**src/rtl/load_store_unit_if.sv**
```systemverilog
// load_store_unit_pkg / load_store_unit_if
//
// Purpose: shared memory-access type plus the single-beat data-bus bundle
// between the load/store unit (master) and the data memory (slave).
//
// Signals:
//   dbus_req_valid  master->slave  request valid
//   dbus_req_ready  slave->master  request accepted this cycle
//   dbus_req_we     master->slave  1 = write
//   dbus_req_addr   master->slave  word-aligned byte address
//   dbus_req_wdata  master->slave  lane-replicated store data
//   dbus_req_be     master->slave  byte enables
//   dbus_resp_valid slave->master  read data valid (in order, one outstanding)
//   dbus_resp_rdata slave->master  read word

package load_store_unit_pkg;
  typedef enum logic [1:0] {
    MEM_DISABLED = 2'b00,
    MEM_READ     = 2'b01,
    MEM_WRITE    = 2'b10
  } memaccess_t;
endpackage

interface load_store_unit_if #(
  parameter int XLEN = 32
);
  logic            dbus_req_valid;
  logic            dbus_req_ready;
  logic            dbus_req_we;
  logic [XLEN-1:0] dbus_req_addr;
  logic [XLEN-1:0] dbus_req_wdata;
  logic [3:0]      dbus_req_be;
  logic            dbus_resp_valid;
  logic [XLEN-1:0] dbus_resp_rdata;

  modport master (
    output dbus_req_valid, dbus_req_we, dbus_req_addr, dbus_req_wdata, dbus_req_be,
    input  dbus_req_ready, dbus_resp_valid, dbus_resp_rdata
  );

  modport slave (
    input  dbus_req_valid, dbus_req_we, dbus_req_addr, dbus_req_wdata, dbus_req_be,
    output dbus_req_ready, dbus_resp_valid, dbus_resp_rdata
  );
endinterface

```
**src/rtl/load_store_unit.sv**
```systemverilog
// load_store_unit
//
// Purpose: M1/M2 data-memory access unit. Turns M1 load/store ops into
// single-beat bus requests with byte enables, tracks one outstanding load,
// returns sign/zero-extended load data in M2 and stalls the pipeline on bus
// back-pressure or a late load response.
//
// Optional feature: define MISALIGN_TRAP_EN to flag misaligned half/word
// accesses on o_misalign_m1 (no request issued). Without it the address is
// truncated and the access proceeds.
//
// Ports:
//   clk, reset          core clock, synchronous active-high reset
//   i_memaccess_m1      MEM_READ / MEM_WRITE / MEM_DISABLED for M1
//   i_funct3_m1         width code (LB/LH/LW/LBU/LHU, SB/SH/SW)
//   i_addr_m1           byte address
//   i_wdata_m1          right-aligned store data
//   dbus                data-bus master modport
//   o_rdata_m2          extended load result
//   o_rdata_valid_m2    o_rdata_m2 valid this cycle
//   o_stall_mem         freeze F/D/E/M1 (and M2 while waiting)
//   o_misalign_m1       misaligned access (MISALIGN_TRAP_EN only)
//
// state | meaning
// ------+-------------------------------------------
// IDLE  | no request held, no load outstanding
// HOLD  | request presented, not yet accepted
// WAIT  | load accepted, response pending

module load_store_unit
  import load_store_unit_pkg::*;
#(
  parameter int XLEN = 32
) (
  input  logic               clk,
  input  logic               reset,
  input  memaccess_t         i_memaccess_m1,
  input  logic [2:0]         i_funct3_m1,
  input  logic [XLEN-1:0]    i_addr_m1,
  input  logic [XLEN-1:0]    i_wdata_m1,
  load_store_unit_if.master  dbus,
  output logic [XLEN-1:0]    o_rdata_m2,
  output logic               o_rdata_valid_m2,
  output logic               o_stall_mem,
  output logic               o_misalign_m1
);

  typedef enum logic [1:0] {
    IDLE = 2'b00,
    HOLD = 2'b01,
    WAIT = 2'b10
  } state_t;

  state_t          r_state;
  state_t          w_next;

  logic            r_hold_we;
  logic [XLEN-1:0] r_hold_addr;
  logic [XLEN-1:0] r_hold_wdata;
  logic [3:0]      r_hold_be;
  logic [1:0]      r_ld_off;
  logic [2:0]      r_ld_funct3;

  logic            w_latch_ld;
  logic            w_latch_hold;
  logic            w_new_slot;

  // ---------------- M1 request decode ----------------
  logic            w_is_load;
  logic            w_active;
  logic            w_is_byte;
  logic            w_is_half;
  logic            w_is_word;
  logic            w_misalign;
  logic            w_issue;
  logic [3:0]      w_m1_be;
  logic [XLEN-1:0] w_m1_wdata;
  logic [XLEN-1:0] w_m1_addr;

  assign w_is_load = (i_memaccess_m1 == MEM_READ);
  assign w_active  = (i_memaccess_m1 == MEM_READ) || (i_memaccess_m1 == MEM_WRITE);

  // funct3[2] only means "unsigned" for loads; stores with 1xx are unused
  // codes and fall back to the word form.
  assign w_is_byte = (i_funct3_m1[1:0] == 2'b00) && (w_is_load || !i_funct3_m1[2]);
  assign w_is_half = (i_funct3_m1[1:0] == 2'b01) && (w_is_load || !i_funct3_m1[2]);
  assign w_is_word = !w_is_byte && !w_is_half;

`ifdef MISALIGN_TRAP_EN
  assign w_misalign = w_active &&
                      ((w_is_half && i_addr_m1[0]) ||
                       (w_is_word && (i_addr_m1[1:0] != 2'b00)));
`else
  assign w_misalign = 1'b0;
`endif

  assign w_issue   = w_active && !w_misalign;
  assign w_m1_addr = {i_addr_m1[XLEN-1:2], 2'b00};

  always_comb begin
    w_m1_be    = 4'b1111;
    w_m1_wdata = i_wdata_m1;
    if (w_is_byte) begin
      w_m1_be    = 4'b0001 << i_addr_m1[1:0];
      w_m1_wdata = {(XLEN/8){i_wdata_m1[7:0]}};
    end else if (w_is_half) begin
      w_m1_be    = i_addr_m1[1] ? 4'b1100 : 4'b0011;
      w_m1_wdata = {(XLEN/16){i_wdata_m1[15:0]}};
    end
  end

  // ---------------- Load formatting ----------------
  logic [XLEN-1:0] w_byte_shift;
  logic [XLEN-1:0] w_half_shift;
  logic [7:0]      w_ld_byte;
  logic [15:0]     w_ld_half;

  assign w_byte_shift = dbus.dbus_resp_rdata >> {r_ld_off, 3'b000};
  assign w_half_shift = dbus.dbus_resp_rdata >> {r_ld_off[1], 4'b0000};
  assign w_ld_byte    = w_byte_shift[7:0];
  assign w_ld_half    = w_half_shift[15:0];

  always_comb begin
    case (r_ld_funct3)
      3'b000:  o_rdata_m2 = {{(XLEN-8){w_ld_byte[7]}}, w_ld_byte};
      3'b001:  o_rdata_m2 = {{(XLEN-16){w_ld_half[15]}}, w_ld_half};
      3'b100:  o_rdata_m2 = {{(XLEN-8){1'b0}}, w_ld_byte};
      3'b101:  o_rdata_m2 = {{(XLEN-16){1'b0}}, w_ld_half};
      default: o_rdata_m2 = dbus.dbus_resp_rdata;
    endcase
  end

  // ---------------- FSM next-state / outputs ----------------
  always_comb begin
    w_next              = r_state;
    dbus.dbus_req_valid = 1'b0;
    dbus.dbus_req_we    = 1'b0;
    dbus.dbus_req_addr  = '0;
    dbus.dbus_req_wdata = '0;
    dbus.dbus_req_be    = 4'b0000;
    o_rdata_valid_m2    = 1'b0;
    o_stall_mem         = 1'b0;
    o_misalign_m1       = 1'b0;
    w_latch_ld          = 1'b0;
    w_latch_hold        = 1'b0;
    w_new_slot          = 1'b0;

    // Outputs are forced quiet during reset so nothing leaks onto the bus
    // while the state register is being cleared.
    if (reset) begin
      w_next = IDLE;
    end else begin
      case (r_state)
        IDLE: w_new_slot = 1'b1;
        HOLD: begin
          dbus.dbus_req_valid = 1'b1;
          dbus.dbus_req_we    = r_hold_we;
          dbus.dbus_req_addr  = r_hold_addr;
          dbus.dbus_req_wdata = r_hold_wdata;
          dbus.dbus_req_be    = r_hold_be;
          // The accept cycle lets the held op advance, so only un-accepted
          // cycles cost a stall.
          o_stall_mem         = !dbus.dbus_req_ready;
          if (dbus.dbus_req_ready) w_next = r_hold_we ? IDLE : WAIT;
        end
        WAIT: begin
          if (dbus.dbus_resp_valid) begin
            o_rdata_valid_m2 = 1'b1;
            w_new_slot       = 1'b1;
          end else begin
            o_stall_mem = 1'b1;
          end
        end
        default: w_next = IDLE;
      endcase

      // Shared by IDLE and a completing WAIT: the M1 op is presented now.
      if (w_new_slot) begin
        w_next        = IDLE;
        o_misalign_m1 = w_misalign;
        if (w_issue) begin
          dbus.dbus_req_valid = 1'b1;
          dbus.dbus_req_we    = !w_is_load;
          dbus.dbus_req_addr  = w_m1_addr;
          dbus.dbus_req_wdata = w_m1_wdata;
          dbus.dbus_req_be    = w_m1_be;
          if (dbus.dbus_req_ready) begin
            if (w_is_load) begin
              w_latch_ld = 1'b1;
              w_next     = WAIT;
            end
          end else begin
            o_stall_mem  = 1'b1;
            w_latch_ld   = 1'b1;
            w_latch_hold = 1'b1;
            w_next       = HOLD;
          end
        end
      end
    end
  end

  // ---------------- State and latches ----------------
  always_ff @(posedge clk) begin
    if (reset) begin
      r_state      <= IDLE;
      r_hold_we    <= 1'b0;
      r_hold_addr  <= '0;
      r_hold_wdata <= '0;
      r_hold_be    <= 4'b0000;
      r_ld_off     <= 2'b00;
      r_ld_funct3  <= 3'b000;
    end else begin
      r_state <= w_next;
      if (w_latch_ld) begin
        r_ld_off    <= i_addr_m1[1:0];
        r_ld_funct3 <= i_funct3_m1;
      end
      if (w_latch_hold) begin
        r_hold_we    <= !w_is_load;
        r_hold_addr  <= w_m1_addr;
        r_hold_wdata <= w_m1_wdata;
        r_hold_be    <= w_m1_be;
      end
    end
  end

endmodule

```
**src/flat_wrapper.sv**
```systemverilog
// flat-port wrapper written by rule: the top's interface ports become plain ports
module load_store_unit_flat import load_store_unit_pkg::*;
#(
  parameter int XLEN = 32
)
  (clk, reset, i_memaccess_m1, i_funct3_m1, i_addr_m1, i_wdata_m1, o_rdata_m2, o_rdata_valid_m2, o_stall_mem, o_misalign_m1, dbus_dbus_req_valid, dbus_dbus_req_we, dbus_dbus_req_addr, dbus_dbus_req_wdata, dbus_dbus_req_be, dbus_dbus_req_ready, dbus_dbus_resp_valid, dbus_dbus_resp_rdata);
  load_store_unit_if #(.XLEN(XLEN)) dbus_i ();
  input  logic clk;
  input  logic reset;
  input  memaccess_t i_memaccess_m1;
  input  logic [2:0] i_funct3_m1;
  input  logic [XLEN-1:0] i_addr_m1;
  input  logic [XLEN-1:0] i_wdata_m1;
  output logic [XLEN-1:0] o_rdata_m2;
  output logic o_rdata_valid_m2;
  output logic o_stall_mem;
  output logic o_misalign_m1;
  output wire logic [$bits(dbus_i.dbus_req_valid)-1:0] dbus_dbus_req_valid;
  output wire logic [$bits(dbus_i.dbus_req_we)-1:0] dbus_dbus_req_we;
  output wire logic [$bits(dbus_i.dbus_req_addr)-1:0] dbus_dbus_req_addr;
  output wire logic [$bits(dbus_i.dbus_req_wdata)-1:0] dbus_dbus_req_wdata;
  output wire logic [$bits(dbus_i.dbus_req_be)-1:0] dbus_dbus_req_be;
  input wire logic [$bits(dbus_i.dbus_req_ready)-1:0] dbus_dbus_req_ready;
  input wire logic [$bits(dbus_i.dbus_resp_valid)-1:0] dbus_dbus_resp_valid;
  input wire logic [$bits(dbus_i.dbus_resp_rdata)-1:0] dbus_dbus_resp_rdata;
  assign dbus_dbus_req_valid = dbus_i.dbus_req_valid;
  assign dbus_dbus_req_we = dbus_i.dbus_req_we;
  assign dbus_dbus_req_addr = dbus_i.dbus_req_addr;
  assign dbus_dbus_req_wdata = dbus_i.dbus_req_wdata;
  assign dbus_dbus_req_be = dbus_i.dbus_req_be;
  assign dbus_i.dbus_req_ready = dbus_dbus_req_ready;
  assign dbus_i.dbus_resp_valid = dbus_dbus_resp_valid;
  assign dbus_i.dbus_resp_rdata = dbus_dbus_resp_rdata;
  load_store_unit #(.XLEN(XLEN)) u_core (.clk(clk), .reset(reset), .i_memaccess_m1(i_memaccess_m1), .i_funct3_m1(i_funct3_m1), .i_addr_m1(i_addr_m1), .i_wdata_m1(i_wdata_m1), .dbus(dbus_i), .o_rdata_m2(o_rdata_m2), .o_rdata_valid_m2(o_rdata_valid_m2), .o_stall_mem(o_stall_mem), .o_misalign_m1(o_misalign_m1));
endmodule
```
**config.mk**
```make
export PLATFORM = asap7
export DESIGN_NAME = load_store_unit_flat
export DESIGN_NICKNAME = d
export VERILOG_FILES = /design/src/rtl/load_store_unit_if.sv /design/src/rtl/load_store_unit.sv /design/src/flat_wrapper.sv
export SDC_FILE = /design/constraint.sdc
export NUM_CORES = 1
export LEC_CHECK = 0
export BUFFER_PORTS_ARGS = -buffer_cell BUFx3_ASAP7_75t_R
export CAP_MARGIN = 5
export CORE_MARGIN = 1.2
export CORE_UTILIZATION = 45
export CORNER = TC
export DETAILED_ROUTE_END_ITERATION = 12
export MAX_ROUTING_LAYER = M5
export PLACE_DENSITY_LB_ADDON = 0.15
export SYNTH_ARGS = -nofsm -noshare
export SYNTH_HDL_FRONTEND = slang
export SYNTH_SLANG_ARGS = --single-unit
```
**constraint.sdc**
```tcl
# times in ps, capacitances in fF
create_clock -name clk -period 280 [get_ports clk]
set_input_delay 14 -clock clk [delete_from_list [all_inputs] [get_ports clk]]
set_output_delay 14 -clock clk [all_outputs]
set_load 5 [all_outputs]
```
# Word-level counts from Yosys, hierarchy flattened
# Cells that the tools add are included.
[classes] eq_ne=10 shifts=3 mux=53 n_reduce_logical=12
[op_table] op="two-way mux 32 bit" n=10
[op_table] op="one-hot mux 32 bit (4 select lines)" n=1
[op_table] op=">> shifter 32 x 5 -> 16 bit" n=1
[op_table] op=">> shifter 32 x 5 -> 8 bit" n=1
[op_table] op="two-way mux 4 bit" n=7
[op_table] op="two-way mux 1 bit" n=26
[op_table] op="two-way mux 2 bit" n=6
[op_table] op="equality test 2 x 1 -> 1 bit, second input constant" n=3
[op_table] op="equality test 3 bit, second input constant" n=2
[op_table] op="equality test 2 bit, second input constant" n=2
[op_table] op="logical NOT 2 bit" n=2
[op_table] op="one-hot mux 1 bit (2 select lines)" n=2
[op_table] op="one-hot mux 2 bit (2 select lines)" n=1
[op_table] op="left shift 1 x 2 -> 4 bit, first input constant" n=1
[op_table] op="equality test 3 x 1 -> 1 bit, second input constant" n=1
[op_table] op="logical NOT 1 bit" n=3
[op_table] op="logical NOT 3 bit" n=1
[op_table] op="!= test 3 x 2 -> 1 bit, second input constant" n=1
[op_table] op="logical AND 1 bit" n=2
[op_table] op="logical OR 1 bit" n=2
[op_table] op="!= test 2 x 1 -> 1 bit, second input constant" n=1
[op_table] op="AND reduction 2 bit" n=1
[op_table] op="OR reduction 2 bit" n=1
[totals] register_bits=74 in_bits=105

# Longest topological paths before layout
[logic_depth] ltp_word=8 depth_mapped=8 ltp_nobuf=5

# Least setup slack after synthesis
# Ideal clock, no wire load.
[synth_timing] kind="reg-to-reg" start="register u_core.r_state[1]" end="register u_core.r_ld_funct3[0]" setup_ps=18.1 arrival_time_ps=263.6 required_time_ps=261.9 path_slack_ps=-1.6 path_stages_with_launch=8 path_buffers=2 path_cell_list="DFFHQNx1 > NOR2x1 > OR4x2 > BUFx6f > AO21x1 > BUFx3 > OAI21x1 > OA21x2"
[synth_between] elab_chain_len=5 elab_cells_between_ends=6 cone_classes="eq/ne (1); mux (4); reduce/logical (1)"
[synth_lines] element="start, declared" line="load_store_unit.sv:54" text="state_t r_state;"
[synth_lines] element="start signal, assigned" line="load_store_unit.sv:214" text="r_state <= w_next;"
[synth_lines] element="equality test 2 bit / logical NOT 2 bit (equally long branches)" line="load_store_unit.sv:153" text="case (r_state)"
[synth_lines] element="one-hot mux 1 bit (2 select lines) *" line="load_store_unit.sv:153"
[synth_lines] element="two-way mux 1 bit *" line="load_store_unit.sv:150" text="if (reset) begin"
[synth_lines] element="two-way mux 1 bit *" line="load_store_unit.sv:178" text="if (w_new_slot) begin"
[synth_lines] element="two-way mux 1 bit *" line="load_store_unit.sv:150"
[synth_lines] element="end signal, assigned" line="load_store_unit.sv:217" text="r_ld_funct3 <= i_funct3_m1;"
[synth_lines] element="end, declared" line="load_store_unit.sv:62" text="logic [2:0] r_ld_funct3;"
# Every way passes the cells marked *; elsewhere a longest branch is shown, timed or not. The select of a mux whose other input is x is not followed.
# A chain may end at the register's enable or synchronous reset.

# Worst setup path after layout
[layout_timing] start="register u_core.r_ld_off[1]" end="output o_rdata_m2[11]"
[layout_between] elab_chain_len=2 elab_cells_between_ends=3 cone_classes="shift (2); mux (1)"
[layout_lines] element="start, declared" line="load_store_unit.sv:61" text="logic [1:0] r_ld_off;"
[layout_lines] element="start signal, assigned" line="load_store_unit.sv:216" text="r_ld_off <= i_addr_m1[1:0];"
[layout_lines] element=">> shifter 32 x 5 -> 16 bit / >> shifter 32 x 5 -> 8 bit (equally long branches)" line="load_store_unit.sv:119, load_store_unit.sv:118"
[layout_lines] element="one-hot mux 32 bit (4 select lines) *" line="load_store_unit.sv:124" text="case (r_ld_funct3)"
[layout_lines] element="end, declared" line="flat_wrapper.sv:14" text="output logic [XLEN-1:0] o_rdata_m2;"
# Every way passes the cells marked *; elsewhere a longest branch is shown, timed or not.

==> metrics.md <==
| Metric | Value |
|---|---|
| Outcome | finished with violations |
| Failing checks | setup timing |
| Placed cells | 848 |
| Critical Path Most Common Cell | OA211x2 |
| CP Buf/Inv Count | 1 |
| Least-Margin Pin Slew | 160 ps |
| Synth top area share | 0.311 |
| Type of origin of the critical path | flop |
| First-pass GRT wire length | 3360 um |
| Commonest cells post-synth | 81 x INVx1, 74 x DFFHQNx1, 70 x AO22x1 |
| DRT Pass-1 Iters | 4 |
| Die width | 14.8 um |
| Vias per cell | 7.36 |
| Fraction of layout cells with a size suffix above 1 | 0.632 |
| Num CTS Buffers | 9 |
| Critical-path cell list | NAND2x1 > OA211x2 > NOR3x1 > OA211x2 > AO221x1 > BUFx3 |
| Fillcell total | 742 |
| H-tree Lvls | 3 |
| Skew final | 3.22 ps |
| Clock-pin transition on the worst setup and hold timing paths | 24 ps |
| Grt total ovfl | 0 |
| Max cap viols | 0 |
| Setup ws final | -61.4 ps |
| DP Wirelength | 1420 um |
| Syn_area_per_cell | 0.119 um^2 |
| CP Data Required Time | 266 ps |
| Die Ht | 14.8 um |
| Number of global-route vias before repair | 6,699 |
| IO Pins | 210 |
| Area delta synth->final | 50.9% |
| Largest net degree at the start of global routing | 68 |
| Post-synthesis sequential area ratio | 0.311 |
| P_leak | 115 nW |
| CP Class | flop to primary output |
| DR iter-0 viols | 234 |
| Total power | 1.13 mW |
| Yosys top cell by area | DFFHQNx1 |
| Diode count | 0 |
| # clock sinks | 74 |
| Crit-path slowest cell | DFFHQNx2 |
| Routed wire length | 2170 um |
| Fin area | 105 um^2 |
| Synth unique cells | 29 |
| Pre-CTS WS | -13.1 ps |
| Antenna Nets Post-Route | 0 |
| Minimum clock period after layout | 341 ps |
| Peak supply drop | 3430 uV |
| Final nets | 967 |
| Worst hold path type | input pin to flop |
| Async SR Flop Fraction | 0 |
| Worst endpoint data arrival time | 327 ps |
| Mapped Cells | 584 |
| CTS root buf | BUFx4 |
| Max Fclk | 2.93 GHz |
| RSZ-0062 raised after global routing | yes |
| Max-slew headroom | 0.499 |
| Final Non-Filler Cells | 956 |
| Total number of vias | 7,039 |
| Tcrit/Tclk final | 1.22 |
| CTS max path bufs | 2 |
| I/O Buffers | 206 |
| Core area | 150 um^2 |
| Final Util | 0.697 |
| Max Slew Vio Count | 0 |
| Most frequent cell after synthesis | INVx1 |
| Clock Latency Late Sink | 63 ps |
| Setup violations, final | 100 |
| Synth Register Bits | 74 |
| Initial Utilization | 0.462 |
| Post-DP Area | 88.2 um^2 |
| GRT Overall Usage | 0.149 |
| RD Place Congestion | 0.643 |
| Synth top area cells | DFFHQNx1 31%, AO22x1 13%, OA21x2 8.4% |
| PD cells | 10,700 mW/mm^2 |
| Synthesis Warnings | 1 |
| CTS tree | done |
| Worst hold slack | 4.34 ps |
| Netlist Area Pre-Place | 69.4 um^2 |
| Crit path max-delay family | compound AO/OA/AOI/OAI gates |
| Critical-path maximum fanout | 8 |
| Main flop type after synthesis | DFFHQNx1 |
| Die area | 220 um^2 |
| DRC | 0 |
| Worst path max stage delay | 77 ps |
| FP Rows | 45 |
| Setup TNS | -4300 ps |
| CP endpoint kind | primary output |
| Final hold violation count | 0 |
| Wire per inst | 2.27 um |
## final timing paths
kind                                                        from                                   end  slack, ps  depth (start not counted)
worst min-delay path                              i_wdata_m1[26]  u_core.r_hold_wdata[26]$_SDFFE_PP0P_          4                          4
worst max register to register    u_core.r_state[0]$_SDFFE_PP0P_   u_core.r_hold_addr[28]$_SDFFE_PP0P_          4                          7
worst max-delay path             u_core.r_ld_off[1]$_SDFFE_PP0P_                        o_rdata_m2[11]        -61                          6
worst min register to register  u_core.r_hold_be[1]$_SDFFE_PP0P_      u_core.r_hold_be[1]$_SDFFE_PP0P_         59                          1
## worst reg2reg max path: stages, from the launching register on
cell      delay [ps]
DFFHQNx1          61
INVx2             13
BUFx6f            19
OR4x2             50
BUFx6f            24
NOR2x2            24
BUFx12f           32
OA211x2           41
## registers in the layout (all words and copies together) (netlist names)
name,flops
u_core.r_state,2
u_core.r_hold_wdata,32
u_core.r_ld_off,2
u_core.r_ld_funct3,3
u_core.r_hold_we,1
u_core.r_hold_addr,30
u_core.r_hold_be,4
## per-layer routing
metal	routed length, um	track usage
M2	783	0.253
M3	1030	0.227
M4	236	0.0365
M5	123	0.0432
M6	0	-
M7	0	-
## cells in the final DEF, fill, tap and decap left out, types with 2 or more instances in the layout
master / n
TIELOx1: 3
BUFx3: 160
OA211x2: 46
AND4x2: 2
NAND2x1: 10
AND2x2: 17
BUFx4: 9
AND3x1: 9
OR3x1: 45
OA22x2: 14
INVx1: 79
AND4x1: 2
OAI21x1: 5
NOR2x1: 3
BUFx2: 69
OA21x2: 57
AO21x2: 2
AO21x1: 59
BUFx12f: 10
AO221x1: 9
AOI211x1: 2
OR2x2: 3
NOR2x2: 2
AOI21x1: 3
AO22x2: 61
INVx2: 2
OR4x1: 2
AO32x1: 4
BUFx6f: 79
BUFx4f: 3
BUFx10: 3
AO22x1: 9
DFFHQNx1: 73
## cell type report
cell class              instances  area [um^2]  share of cell area
clock inverters                 2        0.175             0.00167
inverters                      81         3.57              0.0341
multi-input cells             372         41.2               0.393
clock buffers                  13         1.84              0.0175
tie cells                       3        0.131             0.00125
flip-flops and latches         74         21.6               0.206
well taps                      90         2.62              0.0250
repair buffers                321         33.7               0.321
## timing repair
action | CTS | global route
cloned | 9 | 2
endpoints found under the hold margin | 60 | 3
gates resized for setup | 228 | 28
hold buffers | 65 | 3
setup buffers | 15 | 3
pin swaps | 13 | 8
setup endpoints to repair | 100 | 159
## kinds of logic after synthesis
family                 count (synthesis)  synth area share
buffers and inverters                138             0.114
XOR/XNOR                               1           0.00252
AO/OA/AOI/OAI                        271             0.444
flip-flops                            74             0.311
AND/OR/NAND/NOR                       99             0.128
other                                  1          0.000630
## where the power goes
part | switching [mW] | internal (mW) | leakage, nW | total [mW]
Clock | 0.114 | 0.130 | 2.68 | 0.244
Sequential | 0.00957 | 0.342 | 16.5 | 0.352
Combinational | 0.263 | 0.267 | 96.0 | 0.531
Power figures use the tool's default switching activity.
